File: config.mk
export PLATFORM = ihp-sg13g2
export DESIGN_NAME = game_round_ctrl
export DESIGN_NICKNAME = d
export VERILOG_FILES = /design/src/rtl/game_round_ctrl.sv
export SDC_FILE = /design/constraint.sdc
export NUM_CORES = 1
export LEC_CHECK = 0
export ABC_AREA = 1
export BUFFER_PORTS_ARGS = -buffer_cell sg13g2_buf_2
export CAP_MARGIN = 20
export CORE_AREA = 18 18 141 144
export DETAILED_ROUTE_END_ITERATION = 12
export DIE_AREA = 0 0 159 162
export GPL_ROUTABILITY_DRIVEN = 0
export GPL_TIMING_DRIVEN = 0
export SYNTH_ARGS = -nofsm -noshare
export SYNTH_HDL_FRONTEND = slang
export SYNTH_SLANG_ARGS = --single-unit
File: constraint.sdc
create_clock -name clk -period 1.72 [get_ports clk]
set_clock_uncertainty 0.15 [all_clocks]
set_input_delay 0.086 -clock clk [delete_from_list [all_inputs] [get_ports clk]]
set_output_delay 0.086 -clock clk [all_outputs]
set_load 0.005 [all_outputs]
File: src/rtl/game_round_ctrl.sv
// game_round_ctrl: round sequencer for the BST mini game.
// Issues a question per round, judges one Same/Diff key press against is_correct, shows the
// result for a fixed hold time and keeps score. Keys are raw, low-active and asynchronous.
// Optional feature: define GRC_DEBOUNCE_EN to add a per-key debounce filter after the
// synchroniser. Without it, every synchronised falling edge is a press.
module game_round_ctrl #(
  parameter int unsigned ROUNDS       = 8,
  parameter int unsigned TIMEOUT_CYC  = 250_000_000,
  parameter int unsigned RESULT_CYC   = 50_000_000,
  parameter int unsigned DEBOUNCE_CYC = 1_000_000
) (
  input  logic       clk,
  input  logic       rst_n,
  input  logic       enable,
  input  logic       q_valid,
  input  logic       is_correct,
  input  logic       key_same_n,
  input  logic       key_diff_n,
  output logic       new_q,
  output logic       win,
  output logic       lose,
  output logic       timed_out,
  output logic [3:0] score,
  output logic [3:0] round,
  output logic       game_over,
  output logic [2:0] state
);

  localparam int unsigned MaxCyc = (TIMEOUT_CYC > RESULT_CYC) ? TIMEOUT_CYC : RESULT_CYC;
  localparam int unsigned TimerW = (MaxCyc > 1) ? $clog2(MaxCyc) : 1;
  localparam logic [TimerW-1:0] TimeoutLast = TimerW'(TIMEOUT_CYC - 1);
  localparam logic [TimerW-1:0] ResultLast  = TimerW'(RESULT_CYC - 1);
  localparam logic [3:0]        RoundsLast  = 4'(ROUNDS);

  // Elaboration-time parameter sanity checks
  if (ROUNDS < 1 || ROUNDS > 15) begin : g_bad_rounds
    $error("ROUNDS must be in 1..15");
  end
  if (TIMEOUT_CYC < 1 || RESULT_CYC < 1 || DEBOUNCE_CYC < 1) begin : g_bad_cycles
    $error("cycle counts must be at least 1");
  end

  typedef enum logic [2:0] {
    StIdle   = 3'd0,
    StIssue  = 3'd1,
    StWait   = 3'd2,
    StResult = 3'd3,
    StDone   = 3'd4
  } state_e;

  state_e            state_q, state_d;
  logic [3:0]        score_q, score_d;
  logic [3:0]        round_q, round_d;
  logic              win_q, win_d;
  logic              lose_q, lose_d;
  logic              timed_out_q, timed_out_d;
  logic [TimerW-1:0] timer_q, timer_d;

  // Key path, bit 0 = same, bit 1 = diff; all levels are low-active
  logic [1:0] key_raw;
  logic [1:0] sync1_q, sync2_q;
  logic [1:0] key_lvl;
  logic [1:0] prev_q;
  logic [1:0] press;

  assign key_raw = {key_diff_n, key_same_n};

  // Two-flop synchroniser, plus the previous filtered level for edge detection
  always_ff @(posedge clk or negedge rst_n) begin
    if (!rst_n) begin
      sync1_q <= '0;
      sync2_q <= '0;
      prev_q  <= '0;
    end else begin
      sync1_q <= key_raw;
      sync2_q <= sync1_q;
      prev_q  <= key_lvl;
    end
  end

`ifdef GRC_DEBOUNCE_EN
  localparam int unsigned DebW = (DEBOUNCE_CYC > 1) ? $clog2(DEBOUNCE_CYC) : 1;
  localparam logic [DebW-1:0] DebLast = DebW'(DEBOUNCE_CYC - 1);

  logic [1:0][DebW-1:0] deb_cnt_q, deb_cnt_d;
  logic [1:0]           deb_lvl_q, deb_lvl_d;

  // Debounce: a new level must persist DEBOUNCE_CYC consecutive cycles to be accepted
  always_comb begin
    deb_cnt_d = '0;
    deb_lvl_d = deb_lvl_q;
    for (int k = 0; k < 2; k++) begin
      if (sync2_q[k] != deb_lvl_q[k]) begin
        if (deb_cnt_q[k] == DebLast) begin
          deb_lvl_d[k] = sync2_q[k];
        end else begin
          deb_cnt_d[k] = deb_cnt_q[k] + DebW'(1);
        end
      end
    end
  end

  // Debounce state registers
  always_ff @(posedge clk or negedge rst_n) begin
    if (!rst_n) begin
      deb_cnt_q <= '0;
      deb_lvl_q <= '0;
    end else begin
      deb_cnt_q <= deb_cnt_d;
      deb_lvl_q <= deb_lvl_d;
    end
  end

  assign key_lvl = deb_lvl_q;
`else
  assign key_lvl = sync2_q;
`endif

  // A press is a falling edge of the filtered low-active level
  assign press = prev_q & ~key_lvl;

  logic one_press;
  logic answer_ok;
  logic result_end;

  // Simultaneous presses cancel; presses only count while the question is valid
  assign one_press  = q_valid & (press[0] ^ press[1]);
  assign answer_ok  = press[0] ? is_correct : ~is_correct;
  assign result_end = (timer_q == ResultLast);

  // FSM state register
  always_ff @(posedge clk or negedge rst_n) begin
    if (!rst_n) begin
      state_q <= StIdle;
    end else begin
      state_q <= state_d;
    end
  end

  // FSM next state; enable low aborts to IDLE from anywhere
  always_comb begin
    state_d = state_q;
    unique case (state_q)
      StIdle:   if (q_valid) state_d = StIssue;
      StIssue:  state_d = StWait;
      StWait: begin
        if (one_press || (q_valid && timer_q == TimeoutLast)) state_d = StResult;
      end
      StResult: begin
        if (result_end) state_d = (round_q == RoundsLast) ? StDone : StIssue;
      end
      StDone:   state_d = StDone;
      default:  state_d = StIdle;
    endcase
    if (!enable) state_d = StIdle;
  end

  // Round datapath next state: score, round, result flags and the shared timer
  always_comb begin
    score_d     = score_q;
    round_d     = round_q;
    win_d       = win_q;
    lose_d      = lose_q;
    timed_out_d = timed_out_q;
    timer_d     = timer_q;
    unique case (state_q)
      StIssue: begin
        round_d = round_q + 4'd1;
        timer_d = '0;
      end
      StWait: begin
        if (one_press) begin
          timer_d = '0;
          if (answer_ok) begin
            score_d = score_q + 4'd1;
            win_d   = 1'b1;
          end else begin
            lose_d  = 1'b1;
          end
        end else if (q_valid) begin
          if (timer_q == TimeoutLast) begin
            timer_d     = '0;
            lose_d      = 1'b1;
            timed_out_d = 1'b1;
          end else begin
            timer_d = timer_q + TimerW'(1);
          end
        end
      end
      StResult: begin
        if (result_end) begin
          timer_d     = '0;
          win_d       = 1'b0;
          lose_d      = 1'b0;
          timed_out_d = 1'b0;
        end else begin
          timer_d = timer_q + TimerW'(1);
        end
      end
      default: ;
    endcase
    if (!enable) begin
      score_d     = '0;
      round_d     = '0;
      win_d       = 1'b0;
      lose_d      = 1'b0;
      timed_out_d = 1'b0;
      timer_d     = '0;
    end
  end

  // Round datapath registers
  always_ff @(posedge clk or negedge rst_n) begin
    if (!rst_n) begin
      score_q     <= '0;
      round_q     <= '0;
      win_q       <= 1'b0;
      lose_q      <= 1'b0;
      timed_out_q <= 1'b0;
      timer_q     <= '0;
    end else begin
      score_q     <= score_d;
      round_q     <= round_d;
      win_q       <= win_d;
      lose_q      <= lose_d;
      timed_out_q <= timed_out_d;
      timer_q     <= timer_d;
    end
  end

  // FSM outputs decoded from the current state
  always_comb begin
    new_q     = (state_q == StIssue);
    game_over = (state_q == StDone);
    state     = state_q;
  end

  assign win       = win_q;
  assign lose      = lose_q;
  assign timed_out = timed_out_q;
  assign score     = score_q;
  assign round     = round_q;

endmodule

# After elaboration in Yosys (flattened, before gate mapping)

Index checks and enable logic that the tools add are counted.

Flip-flop bits (word level): 48
Bits of input ports: 7

Add/subtract/negate cells: 3
Equality and inequality tests: 24
Mux-type cells: 33
Bitwise gates (word level): 5
Reductions and logical operators: 9

Operator list:

| kind                                                                     | number |
|---|---|
| 28-bit 2-to-1 mux                                                        | 5 |
| 28-bit one-hot mux with 3 select lines                                   | 1 |
| 28-bit by 1-bit adder with 28-bit output (second input constant)         | 1 |
| 28-bit by 26-bit equality test with 1-bit output (second input constant) | 1 |
| 28-bit equality test (second input constant)                             | 1 |
| 4-bit 2-to-1 mux                                                         | 6 |
| 3-bit != test (second input constant)                                    | 8 |
| 3-bit 2-to-1 mux                                                         | 5 |
| 3-bit one-hot mux with 5 select lines                                    | 1 |
| 1-bit 2-to-1 mux                                                         | 12 |
| 4-bit != test (second input constant)                                    | 3 |
| 5-bit AND reduction                                                      | 2 |
| 4-bit by 1-bit adder with 4-bit output (second input constant)           | 2 |
| 2-bit by 1-bit != test with 1-bit output (second input constant)         | 4 |
| 3-bit by 2-bit equality test with 1-bit output (second input constant)   | 2 |
| 1-bit one-hot mux with 2 select lines                                    | 3 |
| 3-bit AND reduction                                                      | 2 |
| 4-bit equality test (second input constant)                              | 1 |
| 4-bit by 1-bit != test with 1-bit output (second input constant)         | 1 |
| 4-bit AND reduction                                                      | 1 |
| 3-bit by 1-bit equality test with 1-bit output (second input constant)   | 1 |
| 3-bit equality test (second input constant)                              | 1 |
| 3-bit logical NOT                                                        | 1 |
| 3-bit by 1-bit != test with 1-bit output (second input constant)         | 1 |
| other kinds (8)                                                          | 8 |

# Logic depth before layout (Yosys ltp)

Gate-level depths: netlist of run 1.

Word-level depth: 8
Mapped depth: 12
Gate-level depth less buffers: 11

# Worst setup path before layout of run 1

No wires, ideal clock.

Path kind: register -> register
Start: reg state_q[1], in the netlist state[1]
End: reg timer_q[4]
Library setup time: 129 ps
Arrival time: 1030 ps
Path slack: 412 ps
Stages on the path, launching flop included: 12
Path buffers: 1
Clock period less this slack: 1308 ps
Path through: dfrbpq_1 nand3_1 nand3_1 nand2_1 nand2_2 buf_8 inv_4 nor2_1 nand2_1 nor2b_1 nor2_1 nor3_1

Longest elaborated chain between the ends: 3

Ends and longest elaborated chain:

| what                                                                                                                    | line | source |
|---|---|---|
| start: declaration                                                                                                      | 51   | `state_e state_q, state_d;` |
| start signal: assignment                                                                                                | 134  | `state_q <= StIdle;` |
| start signal: assignment                                                                                                | 136  | `state_q <= state_d;` |
| 3-bit by 2-bit equality test with 1-bit output / 3-bit by 1-bit equality test with 1-bit output (equally long branches) | 166  | `unique case (state_q)` |
| 28-bit one-hot mux with 3 select lines, or another cell as far along                                                    | 166  |  |
| 28-bit 2-to-1 mux / 2-bit AND reduction (equally long branches)                                                         | n/a  |  |
| end signal: assignment                                                                                                  | 227  | `timer_q <= timer_d;` |
| end: declaration                                                                                                        | 57   | `logic [TimerW-1:0] timer_q, timer_d;` |

Several ways; a longest one is shown, not always the timed one.
A chain may end at the register's enable or synchronous reset.

# Final worst setup path of run 1

Start: reg timer_q[8]
End: reg timer_q[24]

Longest elaborated chain between the ends: 6

Ends and longest elaborated chain:

| what                                                                                    | line          | source |
|---|---|---|
| 28-bit by 1-bit adder with 28-bit output / 28-bit equality test (equally long branches) | 186, 197, 181 |  |
| 28-bit 2-to-1 mux                                                                       | 181           | `if (timer_q == TimeoutLast) begin` |
| 28-bit 2-to-1 mux                                                                       | 180           | `end else if (q_valid) begin` |
| 28-bit 2-to-1 mux                                                                       | 172           | `if (one_press) begin` |
| 28-bit one-hot mux with 3 select lines *                                                | 166           |  |
| 28-bit 2-to-1 mux *                                                                     | 202           | `if (!enable) begin` |

Mark *: on every way between the ends. The rest lies on a longest branch, timed or not. The select of a mux whose other input is x is not followed.

==> results.py, run 1 <==
metrics = {
    "status": {
        "status": "complete, no violations",
    },
    "grt": {
        "grt_overflow": 0,
        "antenna_found_initial": 0,
        "grt_pass1_vias": 2045,
        "grt.busiest_layer": "Metal2",
        "grt_pass1_wl_um": 11670,
        "grt_max_degree": 9,
        "use_metal3_pct": 6.507,
        "use_metal4_pct": 0,
        "groute.usage.overall_pct": 3.920,
        "grt_use_metal2_pct": 9.556,
    },
    "sta": {
        "drv_fanout": 0,
        "fmax_mhz": 641.6,
        "setup_viol": 0,
        "grt_setup_unrepaired": "false",
        "relSlewSlack_pct": 89.14,
        "min_period_ns": 1.559,
        "tightest_slew_ns": 0.2724,
        "final_hold_viol_count": 0,
        "timing.final.crit_share_pct": 90.61,
        "slew_violations": 0,
        "setup_ws_ns": 0.1614,
    },
    "clock_network": {
        "clk-insertion-delay-late_ns": 0.23,
        "cts_tree": "done",
        "path_clk_slew_ns": 0.05,
        "cts.sinks": 48,
        "cts_root_buf": "buf_4",
        "cts_made_buffers": 9,
        "clock_path_buffers": 2,
        "htree_levels": 3,
    },
    "floorplanning": {
        "die_width_um": 159,
        "rows": 33,
        "die-area_mm2": 0.02576,
        "ios": 23,
        "initial_utilization_pct": 28.90,
        "fp.coreArea_mm2": 0.01527,
        "die_height_um": 162,
        "tap_cells": 0,
    },
    "worst_setup_path": {
        "worstPathMaxFanout": 6,
        "reg2reg_slack_ns": 0.16,
        "worst-endpoint-arrival_ns": 1.52,
        "crit_required_ns": 1.68,
        "path_class": "register to register",
        "startpoint_type": "register",
        "r2r_cells": 9,
        "end_kind": "register",
    },
    "finish": {
        "final_cell_mix": "dfrbpq_1, inv_1, nor2_1",
        "final_area_mm2": 0.004935,
        "seq_area_mm2": 0.002357,
        "syn_to_final_growth_pct": 11.84,
        "multiInputGateArea_mm2": 0.001755,
        "final_common_cell": "dfrbpq_1",
        "drive_gt1_share_pct": 17.44,
        "antenna_cells": 0,
        "fillers": 1020,
        "nets": 353,
    },
    "placed_design": {
        "hpwl_um": 5621,
        "io_buffers": 21,
        "dp_slack_ns": -0.07057,
        "dpl_cell_area_mm2": 0.004690,
    },
    "drt": {
        "drtIter0Drc": 67,
        "drc_errors": 0,
        "viasPerCell": 6.003,
        "vias": 2065,
        "routed_wl_um": 7189,
        "firstDrtPassIters": 4,
        "wire_per_inst_um": 20.90,
        "ant_nets": 0,
    },
    "power": {
        "power.density_mw_per_mm2": 529.9,
        "p_leak_nw": 659.4,
        "power_mw": 2.615,
        "vdd_drop_max_mv": 7.785,
    },
    "min_path": {
        "hold_class": "input port to register",
        "min_path_cells": 5,
    },
    "run": {
        "drv_cap": 0,
    },
    "synth": {
        "synth-seq-cells": 48,
        "synthesis.nets": 301,
        "ys_types": 26,
        "postSynthAreaPerCell_um2": 15.01,
        "yosys_warnings": 1,
        "synthCells": 294,
        "yosysSeqAreaShare_pct": 53.29,
        "synth_area_mm2": 0.004413,
    },
}
## cells by family (layout without fill, tap and decap cells)
| family | count (synthesis) | in the layout | share of synthesized area [%] |
|---|---|---|---|
| buffers and inverters | 48 | 98 | 6.949 |
| and+or+nand+nor | 162 | 162 | 31.99 |
| xor gates and xnor gates | 2 | 2 | 0.6579 |
| DFF | 48 | 48 | 53.29 |
| AOI/OAI and AO/OA | 34 | 34 | 7.113 |
## worst max-delay path, cell delays in order (launching register included)
cell	delay, ns
dfrbpq_1	0.23
nand2_2	0.08
nor2_2	0.11
nand2_2	0.10
nor2_2	0.08
nand3_1	0.17
nor3_2	0.23
nand3_1	0.14
nand2_1	0.06
nor2b_2	0.10
## routing by layer
| metal | wire, um | up-vias |
|---|---|---|
| Metal5 | 5 | - |
| Metal4 | 150 | 3 |
| Metal3 | 3326 | 27 |
| Metal2 | 3706 | 938 |
| Metal1 | - | 1097 |
## through the flow
step	TNS [ns]	hold WS [ns]	std cells	util, %
floorplan	0	-0.03177	294	-
global placement	0	0.02791	315	30.15
detailed placement	-0.2107	0.02807	327	30.72
CTS	0	0.01848	341	32.12
global route	0	0.03848	344	32.32
finish	0	0.03042	344	32.32
## worst paths after layout
kind / startpoint / endpoint
worst max-delay path: timer_q[8]$_DFFE_PN0P_ / timer_q[24]$_DFFE_PN0P_
worst min-delay path: q_valid / state[2]$_DFFE_PN0P_
worst max register to register: timer_q[8]$_DFFE_PN0P_ / timer_q[24]$_DFFE_PN0P_
worst min register to register: sync1_q[0]$_DFF_PN0_ / key_lvl[0]$_DFF_PN0_
max in group asynchronous: rst_n / sync1_q[0]$_DFF_PN0_
min in group asynchronous: rst_n / timer_q[25]$_DFFE_PN0P_
## final cells by class
type / instances / area share, %
Sequential cell: 48 / 47.76
Multi-Input combinational cell: 198 / 35.55
Inverter: 45 / 5.294
Clock buffer: 9 / 2.647
Timing Repair Buffer: 41 / 7.794
Buffer: 3 / 0.9559
## cell usage after synthesis
library cell,instances,area (um2)
dfrbpq_1,48,2351
inv_1,41,223.2
nor2_1,39,283.0
nand2_1,35,254.0
a21oi_1,23,208.7
nor3_1,22,199.6
nand3_1,19,172.4
nor2b_1,10,90.72
o21ai_1,10,90.72
nand4_1,9,97.98
nand2_2,7,76.20
nor2_2,6,65.32
nand2b_1,5,45.36
nor4_1,3,32.66
inv_2,2,14.52
inv_4,2,21.77
nand3b_1,2,25.40
nor3_2,2,32.66
xnor2_1,2,29.03
a221oi_1,1,14.52
and2_1,1,9.072
buf_2,1,9.072
buf_4,1,14.52
buf_8,1,23.59
nand2b_2,1,14.52
nor2b_2,1,12.70
## power by group
group	internal [mW]	switching (mW)	total, mW
clock	0.192	0.230	0.422
sequential	1.63	0.0469	1.67
combinational	0.207	0.312	0.519
## sequential cells by signal (all words and copies together) (netlist names)
signal,count
key_lvl,2
lose,1
prev_q,2
round,4
score,4
state,3
sync1_q,2
timed_out,1
timer_q,28
win,1
## what timing repair did
item	in CTS	in global routing
setup buffers	0	3
hold endpoints to repair	8	0
gates resized for setup	1	5
hold buffers	5	0
setup endpoints to repair	5	9
pin swaps	1	2
(Power assumes the default switching activity.)
==> run 2: changes to the inputs <==
--- a/config.mk
+++ b/config.mk
@@ -6,11 +6,11 @@
 export NUM_CORES = 1
 export LEC_CHECK = 0
 export ABC_AREA = 1
-export BUFFER_PORTS_ARGS = -buffer_cell sg13g2_buf_2
 export CAP_MARGIN = 20
 export CORE_AREA = 18 18 141 144
 export DETAILED_ROUTE_END_ITERATION = 12
 export DIE_AREA = 0 0 159 162
+export DONT_BUFFER_PORTS = 1
 export GPL_ROUTABILITY_DRIVEN = 0
 export GPL_TIMING_DRIVEN = 0
 export SYNTH_ARGS = -nofsm -noshare
==> results.py, run 2 (synthesis results as in run 1) <==
metrics = {
    "worst_setup_path": {
        "slowest_delay_ns": 0.23,
        "crit_top_cell": "nor2_1",
        "path_class": "register to register",
        "crit_slowest_cell": "dfrbpq_2",
        "r2r-start": "state[0]$_DFFE_PN0P_",
        "end_kind": "register",
        "startpoint_type": "register",
        "r2r_cells": 12,
        "reg2reg_slack_ns": 0.17,
        "worst-endpoint-arrival_ns": 1.49,
        "crit_required_ns": 1.66,
        "crit_start": "state[0]$_DFFE_PN0P_",
        "critPathBufInv": 5,
        "path_delay_family": "simple AND/OR/NAND/NOR gates",
        "worstPathMaxFanout": 8,
        "path_cells": "inv_1 > nor3_2 > inv_2 > nand2_2 > buf_8 > buf_4 > inv_4 > nor2_1 > nand2_1 > nor2b_1 > nor2_1 > nor3_1",
        "r2r_end": "timer_q[4]$_DFFE_PN0P_",
    },
    "power": {
        "power_mw": 2.567,
        "power.density_mw_per_mm2": 540.9,
        "vdd_drop_max_mv": 10.51,
        "p_leak_nw": 667.5,
    },
    "floorplanning": {
        "ios": 23,
        "die_width_um": 159,
        "initial_utilization_pct": 28.90,
        "rows": 33,
        "tap_cells": 0,
        "fp.coreArea_mm2": 0.01527,
        "die_height_um": 162,
        "die-area_mm2": 0.02576,
    },
    "finish": {
        "top_register": "timer_q",
        "finish.utilization_pct": 31.09,
        "antenna_cells": 0,
        "nets": 330,
        "final_cell_mix": "dfrbpq_1, inv_1, nor2_1",
        "final_cells": 321,
        "fillers": 1034,
        "final_common_cell": "dfrbpq_1",
        "drive_gt1_share_pct": 12.46,
        "final_area_mm2": 0.004746,
        "syn_to_final_growth_pct": 7.566,
        "largest_reg_flops": 28,
    },
    "sta": {
        "tightest_slew_ns": 0.2796,
        "tns_ns": 0,
        "setup_viol": 0,
        "grt_setup_unrepaired": "false",
        "final_hold_viol_count": 0,
        "slew_violations": 0,
        "timing.hold.ws_ns": 0.04656,
        "setup_ws_ns": 0.1687,
        "fmax_mhz": 644.6,
        "drv_fanout": 0,
        "min_period_ns": 1.551,
        "timing.final.crit_share_pct": 90.19,
        "relSlewSlack_pct": 88.85,
    },
    "drt": {
        "wire_per_inst_um": 23.00,
        "drc_errors": 0,
        "routed_wl_um": 7384,
        "vias": 1962,
        "firstDrtPassIters": 4,
        "ant_nets": 0,
        "drtIter0Drc": 85,
        "viasPerCell": 6.112,
    },
    "grt": {
        "groute.usage.overall_pct": 3.966,
        "grt_max_degree": 49,
        "grt_pass1_wl_um": 11790,
        "grt_pass1_vias": 1941,
        "antenna_found_initial": 0,
        "grt_overflow": 0,
    },
    "placed_design": {
        "hpwl_um": 5308,
        "io_buffers": 0,
        "dp_slack_ns": -0.1337,
        "dpl_cell_area_mm2": 0.004434,
        "place_inst": 297,
    },
    "clock_network": {
        "cts_tree": "done",
        "cts.sinks": 48,
        "clk-insertion-delay-late_ns": 0.23,
        "clock_path_buffers": 2,
        "path_clk_slew_ns": 0.04,
        "cts_made_buffers": 9,
        "htree_levels": 3,
        "cts_root_buf": "buf_4",
    },
    "min_path": {
        "holdCritStartpoint": "enable",
        "min_path_cells": 4,
        "hold_class": "input port to register",
        "hold-path-endpoint": "score[3]$_DFFE_PN0P_",
    },
    "run": {
        "drv_cap": 0,
    },
    "status": {
        "status": "complete, no violations",
    },
}
==> run 2: changes by cell type in the layout (fill, tap and decap cells not counted) <==
| cell | change |
|---|---|
| buf_1 | -3 |
| buf_2 | -22 |
| buf_4 | +1 |
| dlygate4sd3_1 | +1 |
| inv_1 | -1 |
| inv_2 | +1 |
==> run 2: what timing repair did <==
| action | CTS | global route |
|---|---|---|
| hold buffers | 6 | 0 |
| setup buffers | 0 | 1 |
| endpoints found under the hold margin | 57 | 0 |
| resized for setup | 2 | 6 |
| endpoints found under the setup margin | 9 | 9 |
| pin swaps | 0 | 2 |
==> run 2: power breakdown <==
| group | internal (mW) | switching, mW |
|---|---|---|
| Combinational | 0.169 | 0.294 |
| Clock | 0.192 | 0.227 |
| Sequential | 1.63 | 0.0575 |
==> run 2: final cells by class <==
| cell class | instances | area, um2 | share of cell area [%] |
|---|---|---|---|
| clock buffer | 9 | 130.6 | 2.752 |
| sequential | 48 | 2357 | 49.66 |
| buffer | 3 | 47.17 | 0.9939 |
| timing repair buffer | 18 | 194.1 | 4.090 |
| inverter | 45 | 263.1 | 5.543 |
| multi-input combinational | 198 | 1755 | 36.96 |
==> run 2: how the worst max path moves through the flow <==
stage / endpoint / slack, ns / depth (start not counted)
final: timer_q[4]$_DFFE_PN0P_ / 0.17 / 12
after global placement: timer_q[10]$_DFFE_PN0P_ / 0.19 / 10
after floorplan: timer_q[4]$_DFFE_PN0P_ / 0.41 / 11
after global routing: timer_q[4]$_DFFE_PN0P_ / 0.02 / 12
after CTS: timer_q[1]$_DFFE_PN0P_ / 0.01 / 1
after detailed placement: timer_q[10]$_DFFE_PN0P_ / -0.13 / 12
==> run 2: layer usage <==
layer	GRT usage, %	vias to the layer above	part of all wire, %	wire [um]
Metal1	-	1053	-	-
Metal2	9.467	882	52	3845
Metal3	6.733	27	46	3409
Metal4	0	0	1.7	129
Metal5	0	-	0	0
==> run 2: tightest hold or removal path, cell delays in order <==
cell,delay (ns)
buf_4,0.06
buf_1,0.14
o21ai_1,0.07
a21oi_1,0.03
